==> config.mk <==
export PLATFORM = asap7
export DESIGN_NAME = foc_sample_initiator_flat
export DESIGN_NICKNAME = d
export VERILOG_FILES = /design/src/rtl/foc_if_pkg.sv /design/src/rtl/foc_sample_initiator_if.sv /design/src/rtl/foc_cfg_fifo.sv /design/src/rtl/foc_sample_initiator.sv /design/src/flat_wrapper.sv
export SDC_FILE = /design/constraint.sdc
export NUM_CORES = 1
export LEC_CHECK = 0
export CAP_MARGIN = 20
export CORE_MARGIN = 1.2
export CORE_UTILIZATION = 24
export CORNER = BC
export DETAILED_ROUTE_END_ITERATION = 8
export DONT_BUFFER_PORTS = 1
export PLACE_DENSITY = 0.46
export SLEW_MARGIN = 15
export SYNTH_ARGS = -nofsm -noshare
export SYNTH_HDL_FRONTEND = slang
export SYNTH_SLANG_ARGS = --single-unit
==> constraint.sdc <==
# times in ps, capacitances in fF
create_clock -name clk -period 400 [get_ports clk]
set_clock_uncertainty 20 [all_clocks]
set_input_delay 80 -clock clk [delete_from_list [all_inputs] [get_ports clk]]
set_output_delay 80 -clock clk [all_outputs]
set_load 2 [all_outputs]
==> src/rtl/foc_if_pkg.sv <==
// Shared types for the FOC sample initiator.
// Contents:
//   FOC_D_WIDTH : word width carried by the sample and config structs.
//   state_t     : initiator FSM states.
//   cfg_entry_t : one queued PID register write.
//   sample_t    : one captured sample for the core.
package foc_if_pkg;

  // Width of the struct fields. The top-level D_WIDTH parameter must match it.
  localparam int FOC_D_WIDTH = 16;

  typedef enum logic [1:0] {
    IDLE  = 2'd0,
    ISSUE = 2'd1,
    BUSY  = 2'd2
  } state_t;

  typedef struct packed {
    logic                   sel;   // 0 = d-axis PID, 1 = q-axis PID
    logic [FOC_D_WIDTH-1:0] addr;
    logic [FOC_D_WIDTH-1:0] data;
  } cfg_entry_t;

  typedef struct packed {
    logic [FOC_D_WIDTH-1:0] angle;
    logic [FOC_D_WIDTH-1:0] currA;
    logic [FOC_D_WIDTH-1:0] currB;
    logic [FOC_D_WIDTH-1:0] currC;
    logic [FOC_D_WIDTH-1:0] currT;
    logic [FOC_D_WIDTH-1:0] period;
  } sample_t;

endpackage

==> src/rtl/foc_sample_initiator_if.sv <==
// Interface between the sample initiator and the FOC core.
// Carries the valid/ready sample port and both PID-config write ports.
//   master : initiator side (drives payload, valid, PID writes; reads ready)
//   slave  : core side
interface foc_sample_initiator_if #(
  parameter int D_WIDTH = 16
);
  logic [D_WIDTH-1:0] angle_out;
  logic [D_WIDTH-1:0] currA_out;
  logic [D_WIDTH-1:0] currB_out;
  logic [D_WIDTH-1:0] currC_out;
  logic [D_WIDTH-1:0] currT_out;
  logic [D_WIDTH-1:0] periodTop_out;
  logic               valid;
  logic               ready;
  logic               pid_d_wen;
  logic               pid_q_wen;
  logic [D_WIDTH-1:0] pid_d_addr;
  logic [D_WIDTH-1:0] pid_q_addr;
  logic [D_WIDTH-1:0] pid_d_data;
  logic [D_WIDTH-1:0] pid_q_data;

  modport master (
    output angle_out, currA_out, currB_out, currC_out, currT_out, periodTop_out,
    output valid,
    input  ready,
    output pid_d_wen, pid_q_wen, pid_d_addr, pid_q_addr, pid_d_data, pid_q_data
  );

  modport slave (
    input  angle_out, currA_out, currB_out, currC_out, currT_out, periodTop_out,
    input  valid,
    output ready,
    input  pid_d_wen, pid_q_wen, pid_d_addr, pid_q_addr, pid_d_data, pid_q_data
  );
endinterface

==> src/rtl/foc_cfg_fifo.sv <==
// Synchronous FIFO of PID config writes.
// Ports:
//   clk, rst       : clock, asynchronous active-high reset
//   i_push, i_entry: write request and entry; ignored while full
//   i_pop          : read request; ignored while empty
//   o_head         : entry at the head (show-ahead, valid when !o_empty)
//   o_full/o_empty : occupancy flags
module foc_cfg_fifo
  import foc_if_pkg::*;
#(
  parameter int DEPTH = 4   // power of 2, >= 2
) (
  input  logic       clk,
  input  logic       rst,
  input  logic       i_push,
  input  cfg_entry_t i_entry,
  input  logic       i_pop,
  output cfg_entry_t o_head,
  output logic       o_full,
  output logic       o_empty
);

  localparam int PTR_W = $clog2(DEPTH);
  localparam int CNT_W = PTR_W + 1;

  cfg_entry_t         r_mem [DEPTH];
  logic [PTR_W-1:0]   r_wr_ptr;
  logic [PTR_W-1:0]   r_rd_ptr;
  logic [CNT_W-1:0]   r_count;
  logic               w_push;
  logic               w_pop;

  // A full FIFO drops the push even when a pop frees a slot in the same cycle.
  assign w_push  = i_push && !o_full;
  assign w_pop   = i_pop && !o_empty;
  assign o_full  = (r_count == CNT_W'(DEPTH));
  assign o_empty = (r_count == '0);
  assign o_head  = r_mem[r_rd_ptr];

  // NOTE: storage has no reset; the pointers and count alone define what is valid.
  always_ff @(posedge clk) begin
    if (w_push) r_mem[r_wr_ptr] <= i_entry;
  end

  // NOTE: sequential state uses <= so every register samples pre-edge values.
  always_ff @(posedge clk or posedge rst) begin
    if (rst) begin
      r_wr_ptr <= '0;
      r_rd_ptr <= '0;
      r_count  <= '0;
    end else begin
      // Power-of-2 depth: pointers wrap by natural overflow.
      if (w_push) r_wr_ptr <= r_wr_ptr + 1'b1;
      if (w_pop)  r_rd_ptr <= r_rd_ptr + 1'b1;
      case ({w_push, w_pop})
        2'b10:   r_count <= r_count + 1'b1;
        2'b01:   r_count <= r_count - 1'b1;
        default: r_count <= r_count;
      endcase
    end
  end

endmodule

==> src/rtl/foc_sample_initiator.sv <==
// Upstream initiator for the FOC core.
// Captures a sample on each PWM tick and offers it with valid/ready. It queues
// host PID-gain writes and replays them only while the core is idle.
// Ports:
//   clk, rst          : clock, asynchronous active-high reset
//   tick              : PWM-period strobe, captures the *_s inputs
//   angle_s .. period_s : sample inputs
//   cfg_wen/sel/addr/data : host PID write; cfg_full flags a full queue
//   core              : core-side bus (payload, valid, ready, PID writes)
//   iter_done         : one-cycle pulse when the core finishes a sample
//   overrun_cnt       : count of dropped ticks, saturating
// Build option FOC_LATENCY_MON_EN adds lat_clr (in) and lat_max[15:0] (out).
// lat_max holds the longest transfer-to-ready latency seen, in cycles.
module foc_sample_initiator
  import foc_if_pkg::*;
#(
  parameter int D_WIDTH   = 16,  // must equal FOC_D_WIDTH
  parameter int CFG_DEPTH = 4,
  parameter int CNT_WIDTH = 8
) (
  input  logic                 clk,
  input  logic                 rst,
  input  logic                 tick,
  input  logic [D_WIDTH-1:0]   angle_s,
  input  logic [D_WIDTH-1:0]   currA_s,
  input  logic [D_WIDTH-1:0]   currB_s,
  input  logic [D_WIDTH-1:0]   currC_s,
  input  logic [D_WIDTH-1:0]   currT_s,
  input  logic [D_WIDTH-1:0]   period_s,
  input  logic                 cfg_wen,
  input  logic                 cfg_sel,
  input  logic [D_WIDTH-1:0]   cfg_addr,
  input  logic [D_WIDTH-1:0]   cfg_data,
  output logic                 cfg_full,
  foc_sample_initiator_if.master core,
  output logic                 iter_done,
  output logic [CNT_WIDTH-1:0] overrun_cnt
`ifdef FOC_LATENCY_MON_EN
  ,
  input  logic                 lat_clr,
  output logic [15:0]          lat_max
`endif
);

  state_t               r_state, w_next_state;
  sample_t              r_sample;
  logic [CNT_WIDTH-1:0] r_overrun;
  logic                 r_iter_done;
  logic                 r_pid_d_wen, r_pid_q_wen;
  logic [D_WIDTH-1:0]   r_pid_d_addr, r_pid_d_data, r_pid_q_addr, r_pid_q_data;
  logic                 w_capture, w_overrun, w_pop, w_done;
  logic                 w_fifo_empty;
  cfg_entry_t           w_push_entry, w_head;

  assign w_push_entry = '{sel: cfg_sel, addr: cfg_addr, data: cfg_data};

  foc_cfg_fifo #(.DEPTH(CFG_DEPTH)) u_cfg_fifo (
    .clk     (clk),
    .rst     (rst),
    .i_push  (cfg_wen),
    .i_entry (w_push_entry),
    .i_pop   (w_pop),
    .o_head  (w_head),
    .o_full  (cfg_full),
    .o_empty (w_fifo_empty)
  );

  always_comb begin
    // NOTE: every signal written here gets a default first, so no path infers a latch.
    w_next_state = r_state;
    w_capture    = 1'b0;
    w_overrun    = 1'b0;
    w_pop        = 1'b0;
    w_done       = 1'b0;
    case (r_state)
      IDLE: begin
        // A tick wins over a pending PID write in the same cycle.
        if (tick) begin
          w_capture    = 1'b1;
          w_next_state = ISSUE;
        end else if (!w_fifo_empty && core.ready) begin
          w_pop = 1'b1;
        end
      end
      ISSUE: begin
        w_overrun = tick;
        if (core.ready) w_next_state = BUSY;
      end
      BUSY: begin
        w_overrun = tick;
        if (core.ready) begin
          w_done       = 1'b1;
          w_next_state = IDLE;
        end
      end
      default: w_next_state = IDLE;
    endcase
  end

  always_ff @(posedge clk or posedge rst) begin
    if (rst) begin
      r_state      <= IDLE;
      r_sample     <= '0;
      r_overrun    <= '0;
      r_iter_done  <= 1'b0;
      r_pid_d_wen  <= 1'b0;
      r_pid_q_wen  <= 1'b0;
      r_pid_d_addr <= '0;
      r_pid_d_data <= '0;
      r_pid_q_addr <= '0;
      r_pid_q_data <= '0;
    end else begin
      r_state     <= w_next_state;
      r_iter_done <= w_done;
      if (w_capture) begin
        r_sample <= '{angle: angle_s, currA: currA_s, currB: currB_s,
                      currC: currC_s, currT: currT_s, period: period_s};
      end
      if (w_overrun && (r_overrun != {CNT_WIDTH{1'b1}})) r_overrun <= r_overrun + 1'b1;
      // Strobes last one cycle; addr/data keep the last written value.
      r_pid_d_wen <= w_pop && !w_head.sel;
      r_pid_q_wen <= w_pop &&  w_head.sel;
      if (w_pop && !w_head.sel) begin
        r_pid_d_addr <= w_head.addr;
        r_pid_d_data <= w_head.data;
      end
      if (w_pop && w_head.sel) begin
        r_pid_q_addr <= w_head.addr;
        r_pid_q_data <= w_head.data;
      end
    end
  end

  // valid decodes straight from the state register, so reset clears it at once.
  assign core.valid         = (r_state == ISSUE);
  assign core.angle_out     = r_sample.angle;
  assign core.currA_out     = r_sample.currA;
  assign core.currB_out     = r_sample.currB;
  assign core.currC_out     = r_sample.currC;
  assign core.currT_out     = r_sample.currT;
  assign core.periodTop_out = r_sample.period;
  assign core.pid_d_wen     = r_pid_d_wen;
  assign core.pid_q_wen     = r_pid_q_wen;
  assign core.pid_d_addr    = r_pid_d_addr;
  assign core.pid_d_data    = r_pid_d_data;
  assign core.pid_q_addr    = r_pid_q_addr;
  assign core.pid_q_data    = r_pid_q_data;
  assign iter_done          = r_iter_done;
  assign overrun_cnt        = r_overrun;

`ifdef FOC_LATENCY_MON_EN
  logic [15:0] r_lat_cnt, r_lat_max;

  // The count starts at 1 on the transfer edge. It stops at all-ones.
  always_ff @(posedge clk or posedge rst) begin
    if (rst) begin
      r_lat_cnt <= '0;
      r_lat_max <= '0;
    end else begin
      if (r_state == ISSUE && core.ready) begin
        r_lat_cnt <= 16'd1;
      end else if (r_state == BUSY && !core.ready && r_lat_cnt != 16'hFFFF) begin
        r_lat_cnt <= r_lat_cnt + 1'b1;
      end
      if (lat_clr) begin
        r_lat_max <= '0;
      end else if (w_done && r_lat_cnt > r_lat_max) begin
        r_lat_max <= r_lat_cnt;
      end
    end
  end

  assign lat_max = r_lat_max;
`endif

endmodule
==> src/flat_wrapper.sv <==
// flat-port wrapper written by rule: the top's interface ports become plain ports
module foc_sample_initiator_flat import foc_if_pkg::*;
#(
  parameter int D_WIDTH   = 16,                           
  parameter int CFG_DEPTH = 4,
  parameter int CNT_WIDTH = 8
)
  (clk, rst, tick, angle_s, currA_s, currB_s, currC_s, currT_s, period_s, cfg_wen, cfg_sel, cfg_addr, cfg_data, cfg_full, iter_done, overrun_cnt, core_angle_out, core_currA_out, core_currB_out, core_currC_out, core_currT_out, core_periodTop_out, core_valid, core_ready, core_pid_d_wen, core_pid_q_wen, core_pid_d_addr, core_pid_q_addr, core_pid_d_data, core_pid_q_data);
  foc_sample_initiator_if #(.D_WIDTH(D_WIDTH)) core_i ();
  input  logic clk;
  input  logic rst;
  input  logic tick;
  input  logic [D_WIDTH-1:0] angle_s;
  input  logic [D_WIDTH-1:0] currA_s;
  input  logic [D_WIDTH-1:0] currB_s;
  input  logic [D_WIDTH-1:0] currC_s;
  input  logic [D_WIDTH-1:0] currT_s;
  input  logic [D_WIDTH-1:0] period_s;
  input  logic cfg_wen;
  input  logic cfg_sel;
  input  logic [D_WIDTH-1:0] cfg_addr;
  input  logic [D_WIDTH-1:0] cfg_data;
  output logic cfg_full;
  output logic iter_done;
  output logic [CNT_WIDTH-1:0] overrun_cnt;
  output wire logic [$bits(core_i.angle_out)-1:0] core_angle_out;
  output wire logic [$bits(core_i.currA_out)-1:0] core_currA_out;
  output wire logic [$bits(core_i.currB_out)-1:0] core_currB_out;
  output wire logic [$bits(core_i.currC_out)-1:0] core_currC_out;
  output wire logic [$bits(core_i.currT_out)-1:0] core_currT_out;
  output wire logic [$bits(core_i.periodTop_out)-1:0] core_periodTop_out;
  output wire logic [$bits(core_i.valid)-1:0] core_valid;
  input wire logic [$bits(core_i.ready)-1:0] core_ready;
  output wire logic [$bits(core_i.pid_d_wen)-1:0] core_pid_d_wen;
  output wire logic [$bits(core_i.pid_q_wen)-1:0] core_pid_q_wen;
  output wire logic [$bits(core_i.pid_d_addr)-1:0] core_pid_d_addr;
  output wire logic [$bits(core_i.pid_q_addr)-1:0] core_pid_q_addr;
  output wire logic [$bits(core_i.pid_d_data)-1:0] core_pid_d_data;
  output wire logic [$bits(core_i.pid_q_data)-1:0] core_pid_q_data;
  assign core_angle_out = core_i.angle_out;
  assign core_currA_out = core_i.currA_out;
  assign core_currB_out = core_i.currB_out;
  assign core_currC_out = core_i.currC_out;
  assign core_currT_out = core_i.currT_out;
  assign core_periodTop_out = core_i.periodTop_out;
  assign core_valid = core_i.valid;
  assign core_i.ready = core_ready;
  assign core_pid_d_wen = core_i.pid_d_wen;
  assign core_pid_q_wen = core_i.pid_q_wen;
  assign core_pid_d_addr = core_i.pid_d_addr;
  assign core_pid_q_addr = core_i.pid_q_addr;
  assign core_pid_d_data = core_i.pid_d_data;
  assign core_pid_q_data = core_i.pid_q_data;
  foc_sample_initiator #(.D_WIDTH(D_WIDTH), .CFG_DEPTH(CFG_DEPTH), .CNT_WIDTH(CNT_WIDTH)) u_core (.clk(clk), .rst(rst), .tick(tick), .angle_s(angle_s), .currA_s(currA_s), .currB_s(currB_s), .currC_s(currC_s), .currT_s(currT_s), .period_s(period_s), .cfg_wen(cfg_wen), .cfg_sel(cfg_sel), .cfg_addr(cfg_addr), .cfg_data(cfg_data), .cfg_full(cfg_full), .core(core_i), .iter_done(iter_done), .overrun_cnt(overrun_cnt));
endmodule
Yosys cells after proc, flatten, opt, wreduce, memory -nomap -nowiden
Memories as Yosys holds them, arrays and structs flattened.
Cells that the tools add are included.
{"block": "word_totals", "regBits": 180, "latch_bits": 0, "mem_bits_rw": 132, "mem_bits_ro": 0, "input_bits": 134, "output_inout_bits": 173, "wordCells": 62, "n_memories": 1}
{"block": "op_classes", "addsub": 5, "multipliers": 0, "div": 0, "magnitude_cmp": 0, "n_eq_ne": 9, "shifts": 0, "mux": 15, "n_bitwise": 0, "reduce_logical": 14}
{"name": "u_core.u_cfg_fifo.r_mem", "words": 4, "word_bits": 33, "read_ports": 1, "rd_ports_with_merged_regs": 0, "write_ports": 1, "line_no": "foc_cfg_fifo.sv:26", "source": "cfg_entry_t r_mem [DEPTH];"}
{"op": "2-to-1 mux 1 bit", "n": 10}
{"op": "adder 8 x 1 -> 8 bit, second input constant", "n": 1}
{"op": "!= test 8 bit, second input constant", "n": 1}
{"op": "logical AND 1 bit", "n": 6}
{"op": "2-to-1 mux 2 bit", "n": 3}
{"op": "case mux 2 bit (3 select lines)", "n": 1}
{"op": "case mux 3 bit (2 select lines)", "n": 1}
{"op": "adder 2 x 1 -> 2 bit, second input constant", "n": 2}
{"op": "equality test 2 x 1 -> 1 bit, second input constant", "n": 2}
{"op": "equality test 2 bit, second input constant", "n": 2}
{"op": "!= test 2 bit, second input constant", "n": 2}
{"op": "adder 3 x 1 -> 3 bit, second input constant", "n": 1}
{"op": "equality test 3 bit, second input constant", "n": 1}
{"op": "logical NOT 1 bit", "n": 3}
{"op": "logical NOT 3 bit", "n": 1}
{"op": "AND reduction 3 bit", "n": 1}
{"op": "subtractor 3 x 1 -> 3 bit, second input constant", "n": 1}
{"op": "logical NOT 2 bit", "n": 1}
{"op": "!= test 2 x 1 -> 1 bit, second input constant", "n": 1}
{"op": "nonzero test 2 bit", "n": 1}
{"op": "OR reduction 2 bit", "n": 1}

Depth between registers and ports, before layout
Gate-level depths: netlist of the first run.
{"block": "logic_depth", "depth_word": 9, "ltp_mapped": 9, "depth_no_buf": 5}

Hierarchy
From an unflattened synthesis of the first run, not the netlist that was laid out.
{"block": "unflattened", "cells_unflattened": 1474, "hier_area_um2": 204.237}
{"module": "foc_sample_initiator", "n_inst": 1, "cells_each": 744, "area_each_um2": 111.391, "seq_area_each_um2": 65.581}
{"module": "foc_cfg_fifo", "n_inst": 1, "cells_each": 730, "area_each_um2": 92.845, "seq_area_each_um2": 41.145}

Least setup slack after synthesis of the first run
No wires, ideal clock.
{"block": "synth_path", "kind": "input to register", "startpoint": "input port tick", "endpoint": "register u_core.r_pid_q_addr[10] (netlist: u_core.core.pid_q_addr[10])", "arrival_time_ps": 201.3, "required_time_ps": 365.3, "slack_ps": 164.1, "cell_stages": 6, "path_buffers": 1, "path_cell_list": "INVx1 -> AND5x1 -> OAI21x1 -> INVx1 -> BUFx2 -> OA21x2"}
{"block": "synth_between", "elab_chain_cells": 3}
{"item": "from (decl)", "line_no": "flat_wrapper.sv:12", "source": "input logic tick;"}
{"item": "2-to-1 mux 1 bit", "line_no": "foc_sample_initiator.sv:78", "source": "if (tick) begin"}
{"item": "2-to-1 mux 1 bit", "line_no": "foc_sample_initiator.sv:75", "source": "case (r_state)"}
{"item": "logical AND 1 bit", "line_no": "foc_sample_initiator.sv:127", "source": "if (w_pop && w_head.sel) begin"}
{"item": "to (signal assigned)", "line_no": "foc_sample_initiator.sv:128", "source": "r_pid_q_addr <= w_head.addr;"}
{"item": "to (decl)", "line_no": "foc_sample_initiator.sv:50", "source": "logic [D_WIDTH-1:0] r_pid_d_addr, r_pid_d_data, r_pid_q_addr, r_pid_q_data;"}
No other way between the ends.
A chain may end at the register's enable or synchronous reset.

Final worst setup path of the first run
{"block": "layout_path", "startpoint": "register u_core.u_cfg_fifo.r_rd_ptr[1]", "endpoint": "register u_core.r_pid_d_data[13] (netlist: u_core.core.pid_d_data[13])"}
{"block": "layout_between", "elab_chain_cells": 3}
{"item": "from (decl)", "line_no": "foc_cfg_fifo.sv:28", "source": "logic [PTR_W-1:0] r_rd_ptr;"}
{"item": "from (signal assigned)", "line_no": "foc_cfg_fifo.sv:54", "source": "if (w_pop) r_rd_ptr <= r_rd_ptr + 1'b1;"}
{"item": "memory read (4 x 33 bit) *"}
{"item": "logical NOT 1 bit", "line_no": "foc_sample_initiator.sv:123", "source": "if (w_pop && !w_head.sel) begin"}
{"item": "logical AND 1 bit", "line_no": "foc_sample_initiator.sv:123"}
{"item": "to (signal assigned)", "line_no": "foc_sample_initiator.sv:125", "source": "r_pid_d_data <= w_head.data;"}
{"item": "to (decl)", "line_no": "foc_sample_initiator.sv:50"}
Every way passes the cells marked *; elsewhere a longest branch is shown, timed or not.

==> results of run 1 <==
-- cells by family (layout without fill, tap and decap cells) --
logic type	after synthesis	count (layout)	synth area share (%)
xor gates and xnor gates	10	10	0.793
buffers and inverters	347	557	9.46
DFF	312	312	52.8
and+or+nand+nor	397	397	17.6
other	1	180	0.0216
AOI/OAI and AO/OA	405	405	19.4
-- metrics by stage --
stage	util (%)	setup WS (ps)	power, mW
after detailed placement	25.6	113	5.22
after floorplan	-	135	4.95
final	28.8	112	6.41
after global routing	28.8	98.9	6.68
after global placement	25.6	113	5.21
after CTS	28.8	111	6.47
-- power groups by stage --
stage / Combinational (mW) / Sequential, mW / Clock (mW)
floorplan: 2.41 / 2.55 / 0
global placement: 2.59 / 2.61 / 0
detailed placement: 2.61 / 2.62 / 0
CTS: 2.90 / 2.58 / 0.990
global route: 3.04 / 2.61 / 1.02
finish: 2.87 / 2.58 / 0.967
-- worst max-delay path, cell delays in order, from the launching register on --
cell and delay [ps]:
DFFASRHQNx1 75, OA211x2 52, OR3x2 44, INVx4 31, OA21x2 27
-- area by class of cell --
cell class	instances	area, sq um	share of cell area, %
Clock inverter	10	1.47	0.617
Tie cell	180	7.87	3.30
Sequential cell	312	107	44.7
Timing Repair Buffer	270	20.8	8.70
Multi-Input combinational cell	812	76.3	31.9
Inverter	251	11.1	4.63
Tap cell	266	7.76	3.25
Clock buffer	26	6.81	2.85
-- worst max-delay path by stage --
stage          slack [ps]                           from                    endpoint  cells past startpoint
2_1_floorplan         135                            rst    u_core.core.angle_out[0]                      1
3_3_place_gp          113                     core_ready   u_core.core.pid_d_addr[3]                      5
3_5_place_dp          113                     core_ready   u_core.core.pid_d_addr[2]                      5
4_1_cts               111  u_core.u_cfg_fifo.r_rd_ptr[1]  u_core.core.pid_d_data[14]                      4
5_1_grt                99  u_core.u_cfg_fifo.r_rd_ptr[1]   u_core.core.pid_d_addr[5]                      5
6_report              112  u_core.u_cfg_fifo.r_rd_ptr[1]  u_core.core.pid_d_data[13]                      4
-- routing by layer --
metal	routed length, um	GRT usage [%]	vias up
M4	619	2.51	135
M6	0	0	0
M5	178	1.42	0
M7	0	0	-
M2	2180	15.0	7655
M1	-	-	5188
M3	2300	11.7	817
-- registers in the layout, indices dropped and copies added, names as in the netlist, 2 cells and up --
signal                      count
u_core.u_cfg_fifo.r_mem       132
u_core.core.angle_out          16
u_core.core.currA_out          16
u_core.core.currB_out          16
u_core.core.currC_out          16
u_core.core.currT_out          16
u_core.core.periodTop_out      16
u_core.core.pid_d_addr         16
u_core.core.pid_d_data         16
u_core.core.pid_q_addr         16
u_core.core.pid_q_data         16
u_core.overrun_cnt              8
u_core.u_cfg_fifo.r_count       3
u_core.r_state                  2
u_core.u_cfg_fifo.r_rd_ptr      2
u_core.u_cfg_fifo.r_wr_ptr      2
-- cell usage after synthesis (3+ instances only) --
library cell / number
BUFx2: 73
OAI21x1: 5
AND2x2: 5
OA21x2: 164
INVx1: 250
XNOR2x2: 9
BUFx6f: 10
NAND2x1: 135
OR3x1: 7
DFFHQNx1: 132
OR4x1: 3
BUFx3: 12
AND3x1: 5
AO21x1: 198
OR2x2: 68
DFFASRHQNx1: 180
OA211x2: 35
AND4x1: 33
NOR2x1: 136
==> impl_metrics.csv, run 1 <==
group,metric,value,unit
synthesis,ys_seq_area_share,52.8,%
flow_run,maxCapViolations,0,
outcome,status,"complete, no violations",
clocking,holdBufCountCts,243,
routing,post_drt_wl_per_cell,2.48,um
final_layout,final_common_cell,"INVx1",
synthesis,async_flop_share,57.7,%
global_routing,grt_pass1_wl,7760,um
final_layout,drive_gt1_share,31.9,%
critical_path,worstSetupPathType,"register to register",
clocking,ctsHtreeMaxLevel,1,
place,placed_cells,1844,
pwr,switching_power,2.31,mW
critical_path,start_kind,"register",
global_routing,grt_pass1_vias,12501,
pwr,powerDensity,26900,mW/mm^2
sta,max_freq,3470,MHz
pwr,p_seq_share,40.2,%
sta,holdWs,6.04,ps
routing,vias_per_cell,6.49,
pwr,vdd_drop_max,6100,uV
sta,relSlewSlack,44.9,%
critical_path,crit_fanout,33,
sta,setup_tns,0,ps
clocking,root_buffer,"BUFx8",
place,io_buffers,0,
sta,setup_viol,0,
final_layout,final_cell_area,239,sq um
critical_path,worstPathRequired,434,ps
clocking,clock-sinks,312,
pwr,switching_share,36.0,%
hold_path,hold_path_end,"u_core.u_cfg_fifo.r_mem[3][22]",
final_layout,area_growth,18.1,%
clocking,cts_buffers,20,
routing,drc,0,
sta,rsz0062_at_grt,"no",
sta,drv_slew,0,
clocking,cts_tree,"built",
critical_path,cp.arrival,322,ps
floorplanning,die_h,31.4,um
hold_path,worstHoldPathCells,2,
synthesis,synth.area.top_cells,"DFFASRHQNx1 34%, DFFHQNx1 19%, AO21x1 8.6%, OA21x2 8.3%, NOR2x1 5.9%",
final_layout,num-nets-final,1981,
sta,worstMarginPinSlew,176,ps
critical_path,r2r_slack,112,ps
hold_path,hold_path_class,"primary input to register",
global_routing,grt_max_degree,91,
hold_path,hold_start,"cfg_addr[6]",
synthesis,synth_cell_type_count,31,
synthesis,yosys.area.top_type,"DFFASRHQNx1",
clocking,clock_latency,71,ps
floorplanning,initial_core_util,24.4,%
routing,drtIter0Drc,196,
routing,antenna_left,0,
synthesis,synth_ff_type,"DFFASRHQNx1",
global_routing,overflow,0,
final_layout,layout.cells.non_filler,2127,
routing,dr.pass1.iters,4,
clocking,cts_resized,0,
synthesis,synth_seq_cells,312,
clocking,clk_pin_slew_worst_paths,14,ps
routing,vias,13795,
synthesis,ys_warn_count,1,
synthesis,yosysTopAreaCellShare,33.8,%
floorplanning,die-area,987,sq um
final_layout,diodes,0,
critical_path,r2r-end,"u_core.core.pid_d_data[13]",
final_layout,mostFrequentLayoutCells,"249 x INVx1, 248 x BUFx2, 198 x AO21x1, 180 x DFFASRHQNx1, 180 x TIEHIx1",
critical_path,r2r_cells,4,
synthesis,synthCells,1472,
floorplanning,row_count,106,
pwr,clkPwrFrac,15.1,%
clocking,clockBufferDepth,3,
global_routing,grt_util_all_layers,6.23,%
routing,wl,5280,um
synthesis,syn-cell-area,202,sq um
floorplanning,ioPinCount,307,
floorplanning,core_area,828,sq um
pwr,internal-power,4.11,mW
pwr,p_comb_share,44.7,%
final_layout,fillCellCount,3762,
clocking,post-cts-setup-buffers,0,
pwr,p_leak,123,nW
place,dp.final_hpwl,3560,um
critical_path,end_kind,"register",
floorplanning,die_w,31.4,um
synthesis,syn_avg_cell_area,0.137,sq um
sta,hold_violations,0,
sta,fin_crit_sh,72.0,%
place,place_congestion,0.538,
place,placed_area,212,sq um
sta,fin_crit,288,ps
critical_path,reg2reg_from,"u_core.u_cfg_fifo.r_rd_ptr[1]",
(Power assumes the default switching activity.)
==> inputs of run 2 (changes only) <==
ABC_AREA = 1   (was unset)
clock period = 240 ps   (was 400 ps; I/O delays follow)
==> impl_metrics.csv, run 2 <==
group,metric,value,unit
outcome,status,"complete, no violations",
sta,setup_viol,0,
final_layout,layout.cells.non_filler,2597,
synthesis,yosysTopAreaCellShare,32.8,%
sta,hold_violations,0,
floorplanning,core_area,857,sq um
routing,m2Wirelength,2220,um
global_routing,overflow,0,
floorplanning,initial_core_util,24.3,%
clocking,clk_pin_slew_worst_paths,15,ps
pwr,p_comb_share,50.0,%
critical_path,path_cells,"NAND2x1, BUFx3, NOR2x2, BUFx6f, BUFx3, NOR2x1, AO21x1, BUFx2, BUFx2",
sta,fin_crit_sh,96.4,%
critical_path,cp_top_family,"buffers and inverters",
routing,wl_m4,636,um
final_layout,num-nets-final,2448,
pwr,p_seq_share,35.8,%
floorplanning,row_count,108,
clocking,cts_tree,"built",
critical_path,reg2reg_from,"u_core.r_state[0]",
critical_path,end_kind,"register",
place,place_congestion,0.553,
place,placed_area,222,sq um
critical_path,worstPathRequired,272,ps
hold_path,hold_start,"cfg_data[13]",
hold_path,hold_path_end,"u_core.u_cfg_fifo.r_mem[0][13]",
pwr,vdd_drop_max,7960,uV
routing,wl,5410,um
final_layout,diodes,0,
flow_run,maxCapViolations,0,
routing,antenna_left,0,
synthesis,async_flop_share,57.7,%
place,placed_cells,1991,
critical_path,worstSetupPathType,"register to register",
sta,worstMarginPinSlew,191,ps
clocking,clockBufferDepth,3,
hold_path,worstHoldPathCells,5,
routing,drc,0,
pwr,clkPwrFrac,14.2,%
floorplanning,die_h,31.8,um
synthesis,syn_avg_cell_area,0.132,sq um
synthesis,yosysMostFrequentCell,"INVx1",
pwr,p_leak,130,nW
synthesis,synth_seq_cells,312,
critical_path,cpMaxStageDelayCell,"DFFASRHQNx1",
pwr,switching_share,40.1,%
final_layout,mostFrequentLayoutCells,"567 x BUFx2, 350 x INVx1, 295 x AO21x1, 180 x DFFASRHQNx1, 180 x TIEHIx1",
clocking,ctsHtreeMaxLevel,1,
synthesis,syn-cell-area,208,sq um
critical_path,r2r-end,"u_core.core.currT_out[0]",
routing,post_drt_wl_per_cell,2.08,um
pwr,internal-power,6.43,mW
critical_path,cp.arrival,263,ps
clocking,cts_buffers,19,
routing,m3_length,2390,um
final_layout,area_growth,30.7,%
sta,max_freq,4320,MHz
pwr,powerDensity,39500,mW/mm^2
final_layout,drive_gt1_share,29.7,%
clocking,clock_latency,69,ps
global_routing,grt_pass1_vias,13632,
synthesis,synthCells,1574,
critical_path,start_kind,"register",
place,io_buffers,0,
sta,rsz0062_at_grt,"yes",
floorplanning,die-area,0.00101,sq mm
critical_path,crit_fanout,18,
routing,vias_per_cell,5.96,
sta,fin_crit,231,ps
routing,drtIter0Drc,281,
sta,setup_slack,8.62,ps
global_routing,grt_util_all_layers,6.01,%
final_layout,final_cell_area,272,sq um
critical_path,max_stage_delay,45,ps
sta,relSlewSlack,40.4,%
floorplanning,die_w,31.8,um
synthesis,synth.area.top_cells,"DFFASRHQNx1 33%, DFFHQNx1 19%, AO21x1 12%, OAI21x1 9.3%, NOR2x1 7.6%",
place,dp_slack,6.65,ps
final_layout,largest-register,"u_core.u_cfg_fifo.r_mem",
final_layout,largest_reg_flops,132,
critical_path,r2r_slack,9,ps
floorplanning,ioPinCount,307,
global_routing,grt_max_degree,65,
routing,dr.pass1.iters,4,
clocking,root_buffer,"BUFx8",
pwr,finalPower,10.7,mW
synthesis,ys_warn_count,1,
critical_path,crit_buf_inv,5,
synthesis,yosys.area.top_type,"DFFASRHQNx1",
global_routing,grt_pass1_wl,7790,um
synthesis,ys_seq_area_share,51.3,%
critical_path,r2r_cells,9,
sta,drv_slew,0,
pwr,switching_power,4.29,mW
clocking,clock-sinks,312,
final_layout,final_common_cell,"BUFx2",
synthesis,synth.top_cells.by_count,"352 x INVx1, 295 x AO21x1, 180 x DFFASRHQNx1, 180 x NOR2x1, 165 x OAI21x1",
place,dp.final_hpwl,3710,um
routing,vias,15473,
synthesis,synth_cell_type_count,26,
synthesis,synth_ff_type,"DFFASRHQNx1",
hold_path,hold_path_class,"primary input to register",
## run 2: repair_timing
action | 4_1_cts | 5_1_grt
hold buffers | 406 | 160
gates resized for setup | 0 | 3
hold endpoints to repair | 284 | 80
pin swaps | 0 | 3
setup buffers | 1 | 6
endpoints found under the setup margin | 2 | 30
## run 2: power groups by stage
stage / clock network (mW) / registers (mW) / logic (mW)
4_1_cts: 1.55 / 3.84 / 5.30
3_5_place_dp: 0 / 3.90 / 4.66
6_report: 1.52 / 3.84 / 5.36
5_1_grt: 1.62 / 3.88 / 5.66
2_1_floorplan: 0 / 3.85 / 4.12
3_3_place_gp: 0 / 3.89 / 4.63
## run 2: worst min-delay path: cells and delay by family
| family | cells | cell delay, ps |
|---|---|---|
| buffers and inverters | 4 | 48 |
| AOI/OAI and AO/OA | 1 | 7 |
## run 2: metal layers
metal	global-route usage, %	vias to the layer above	part of all wire, %
M3	11.4	913	44
M2	14.6	8361	41
M4	2.26	132	12
M6	0	0	0
M1	-	6067	-
M5	1.21	0	3.0
M7	0	-	0
## run 2: cells by family after synthesis
logic type / share of synthesized area [%]
buf+inv: 11.3
other cells: 0.0210
flops: 51.3
compound gates: 22.3
simple gates: 14.4
xor+xnor: 0.540
## run 2: how the worst max path moves through the flow
stage / startpoint / endpoint / cells past startpoint
2_1_floorplan: rst / u_core.core.angle_out[0] / 1
3_3_place_gp: u_core.u_cfg_fifo.r_count[1] / u_core.core.pid_q_addr[0] / 8
3_5_place_dp: u_core.u_cfg_fifo.r_count[1] / u_core.core.pid_q_addr[0] / 8
4_1_cts: u_core.u_cfg_fifo.r_count[1] / u_core.core.pid_q_addr[0] / 8
5_1_grt: u_core.u_cfg_fifo.r_count[2] / cfg_full / 2
6_report: u_core.r_state[0] / u_core.core.currT_out[0] / 9
## run 2: per-stage QoR
step	hold WS, ps	util, %	TNS, ps
after detailed placement	17.4	25.9	0
after CTS	-22.3	30.3	0
after global placement	17.3	25.9	0
after floorplan	15.9	-	0
final	4.06	31.7	0
after global routing	1.36	31.7	-1.26
## run 2: cell type report
| cell class | instances | area [sq um] |
|---|---|---|
| Multi-Input combinational cell | 817 | 78.0 |
| Timing Repair Buffer | 629 | 48.2 |
| Clock buffer | 24 | 6.42 |
| Tap cell | 271 | 7.90 |
| Fill cell | 3910 | 585 |
| Tie cell | 180 | 7.87 |
| Clock inverter | 9 | 1.02 |
| Sequential cell | 312 | 107 |
| Inverter | 355 | 15.6 |
==> inputs of run 3 (changes only) <==
ABC_AREA = unset   (was 1)
CTS_CLUSTER_SIZE = 24   (was unset)
==> impl_metrics.csv, run 3 (synthesis gave the netlist of run 1 again) <==
group,metric,value,unit
hold_path,hold_path_end,"u_core.u_cfg_fifo.r_mem[3][2]",
critical_path,reg2reg_from,"u_core.r_state[0]",
global_routing,grt_max_degree,60,
clocking,cts_tree,"built",
floorplanning,ioPinCount,307,
critical_path,cp.depth,4,
sta,drv_slew,0,
final_layout,drive_gt1_share,43.3,%
pwr,clkPwrFrac,15.8,%
final_layout,area_growth,33.2,%
pwr,p_seq_share,37.5,%
routing,antenna_left,0,
pwr,internal-power,7.37,mW
sta,rsz0062_at_grt,"yes",
routing,wl,5580,um
clocking,cts_buffers,20,
routing,post_drt_wl_per_cell,2.24,um
sta,holdWs,3.38,ps
sta,worstMarginPinSlew,136,ps
clocking,clock_latency,70,ps
outcome,status,"complete, no violations",
critical_path,max_stage_delay,44,ps
critical_path,cp_top_family,"flip-flops",
critical_path,r2r_slack,5,ps
flow_run,maxCapViolations,0,
sta,setup_viol,0,
clocking,ctsHtreeMaxLevel,1,
floorplanning,die-area,987,sq um
critical_path,start_kind,"register",
final_layout,largest-register,"u_core.u_cfg_fifo.r_mem",
sta,fin_crit_sh,98.4,%
critical_path,crit_fanout,2,
place,place_congestion,0.552,
final_layout,mostFrequentLayoutCells,"579 x BUFx2, 248 x INVx1, 198 x AO21x1, 180 x DFFASRHQNx1, 180 x TIEHIx1",
sta,relSlewSlack,57.6,%
critical_path,r2r_cells,7,
global_routing,overflow,0,
sta,max_freq,4230,MHz
floorplanning,core_area,828,sq um
final_layout,num-nets-final,2347,
final_layout,diodes,0,
routing,drtIter0Drc,286,
critical_path,cpMaxStageDelayCell,"DFFASRHQNx1",
routing,vias_per_cell,6.24,
routing,vias,15561,
clocking,clockBufferDepth,3,
floorplanning,initial_core_util,24.4,%
sta,setup_tns,0,ps
critical_path,worstPathRequired,172,ps
pwr,vdd_drop_max,8100,uV
floorplanning,die_h,31.4,um
routing,drc,0,
hold_path,worstHoldPathCells,4,
sta,fin_crit,236,ps
floorplanning,row_count,106,
clocking,root_buffer,"BUFx8",
critical_path,crit_buf_inv,2,
place,io_buffers,0,
sta,hold_violations,0,
hold_path,hold_path_class,"primary input to register",
pwr,powerDensity,42100,mW/mm^2
global_routing,grt_pass1_vias,13493,
hold_path,hold_start,"cfg_data[2]",
final_layout,layout.cells.non_filler,2493,
critical_path,cp.arrival,168,ps
clocking,clk_pin_slew_worst_paths,13,ps
routing,dr.pass1.iters,3,
pwr,switching_power,3.97,mW
pwr,p_leak,145,nW
final_layout,final_common_cell,"BUFx2",
final_layout,largest_reg_flops,132,
floorplanning,die_w,31.4,um
clocking,clock-sinks,312,
critical_path,r2r-end,"u_core.core.currC_out[14]",
global_routing,grt_pass1_wl,7990,um
pwr,switching_share,35.0,%
pwr,p_comb_share,46.7,%
place,dp.final_hpwl,3600,um
critical_path,worstSetupPathType,"register to primary output",
critical_path,end_kind,"primary output",
critical_path,path_cells,"BUFx3, NAND2x2, NOR2x2, BUFx6f",
place,placed_cells,1872,
global_routing,grt_util_all_layers,6.29,%
run 3: worst max path at each step:
stage | start | endpoint | slack [ps]
finish | u_core.u_cfg_fifo.r_count[1] | cfg_full | 4
detailed placement | u_core.u_cfg_fifo.r_count[1] | u_core.core.pid_q_addr[8] | 14
global route | u_core.u_cfg_fifo.r_count[0] | cfg_full | -4
floorplan | rst | u_core.core.angle_out[0] | 7
global placement | u_core.u_cfg_fifo.r_count[1] | u_core.core.pid_q_addr[9] | 16
CTS | u_core.u_cfg_fifo.r_count[1] | cfg_full | -0.8
run 3: repair_timing:
action / in CTS / in global routing
hold buffers: 386 / 191
endpoints found under the setup margin: 2 / 16
pin swaps: 3 / 3
cloned: 0 / 0
setup buffers: 7 / 1
resized for setup: 4 / 8
hold endpoints to repair: 377 / 96
run 3: metrics by stage:
step	area (sq um)	total power [mW]	setup WS (ps)	utilization [%]
after floorplan	210	8.26	7.16	-
after global placement	216	8.77	15.9	26.1
after detailed placement	216	8.79	14.5	26.1
after CTS	255	11.3	-0.837	30.8
after global routing	269	11.8	-4.34	32.5
final	269	11.3	3.83	32.5
run 3: worst reg2reg max path, stage delays in order (launching register included):
cell	delay [ps]
DFFASRHQNx1	47
NAND2x1	15
OR2x6	25
BUFx24	27
NAND2x2	47
OA21x2	18
BUFx2	13
BUFx2	12
run 3: power by group through the flow:
stage / Clock, mW / Sequential [mW] / Combinational, mW
CTS: 1.83 / 4.25 / 5.22
global placement: 0 / 4.30 / 4.47
detailed placement: 0 / 4.30 / 4.49
floorplan: 0 / 4.25 / 4.01
global route: 1.89 / 4.30 / 5.57
finish: 1.79 / 4.25 / 5.29
run 3: area by class of cell:
class / count / area (sq um)
multi-input combinational: 812 / 76.6
inverter: 251 / 11.1
fill: 3705 / 559
tap: 266 / 7.76
sequential: 312 / 107
clock buffer: 31 / 8.62
timing repair buffer: 636 / 49.7
tie: 180 / 7.87
clock inverter: 5 / 0.977
run 3: layer usage:
metal | global-route usage [%] | routed length, um | up-vias
M7 | 0 | 0 | -
M6 | 0 | 0 | 0
M5 | 1.40 | 160 | 0
M4 | 1.88 | 572 | 147
M3 | 12.3 | 2600 | 958
M2 | 15.2 | 2250 | 8536
M1 | - | - | 5920
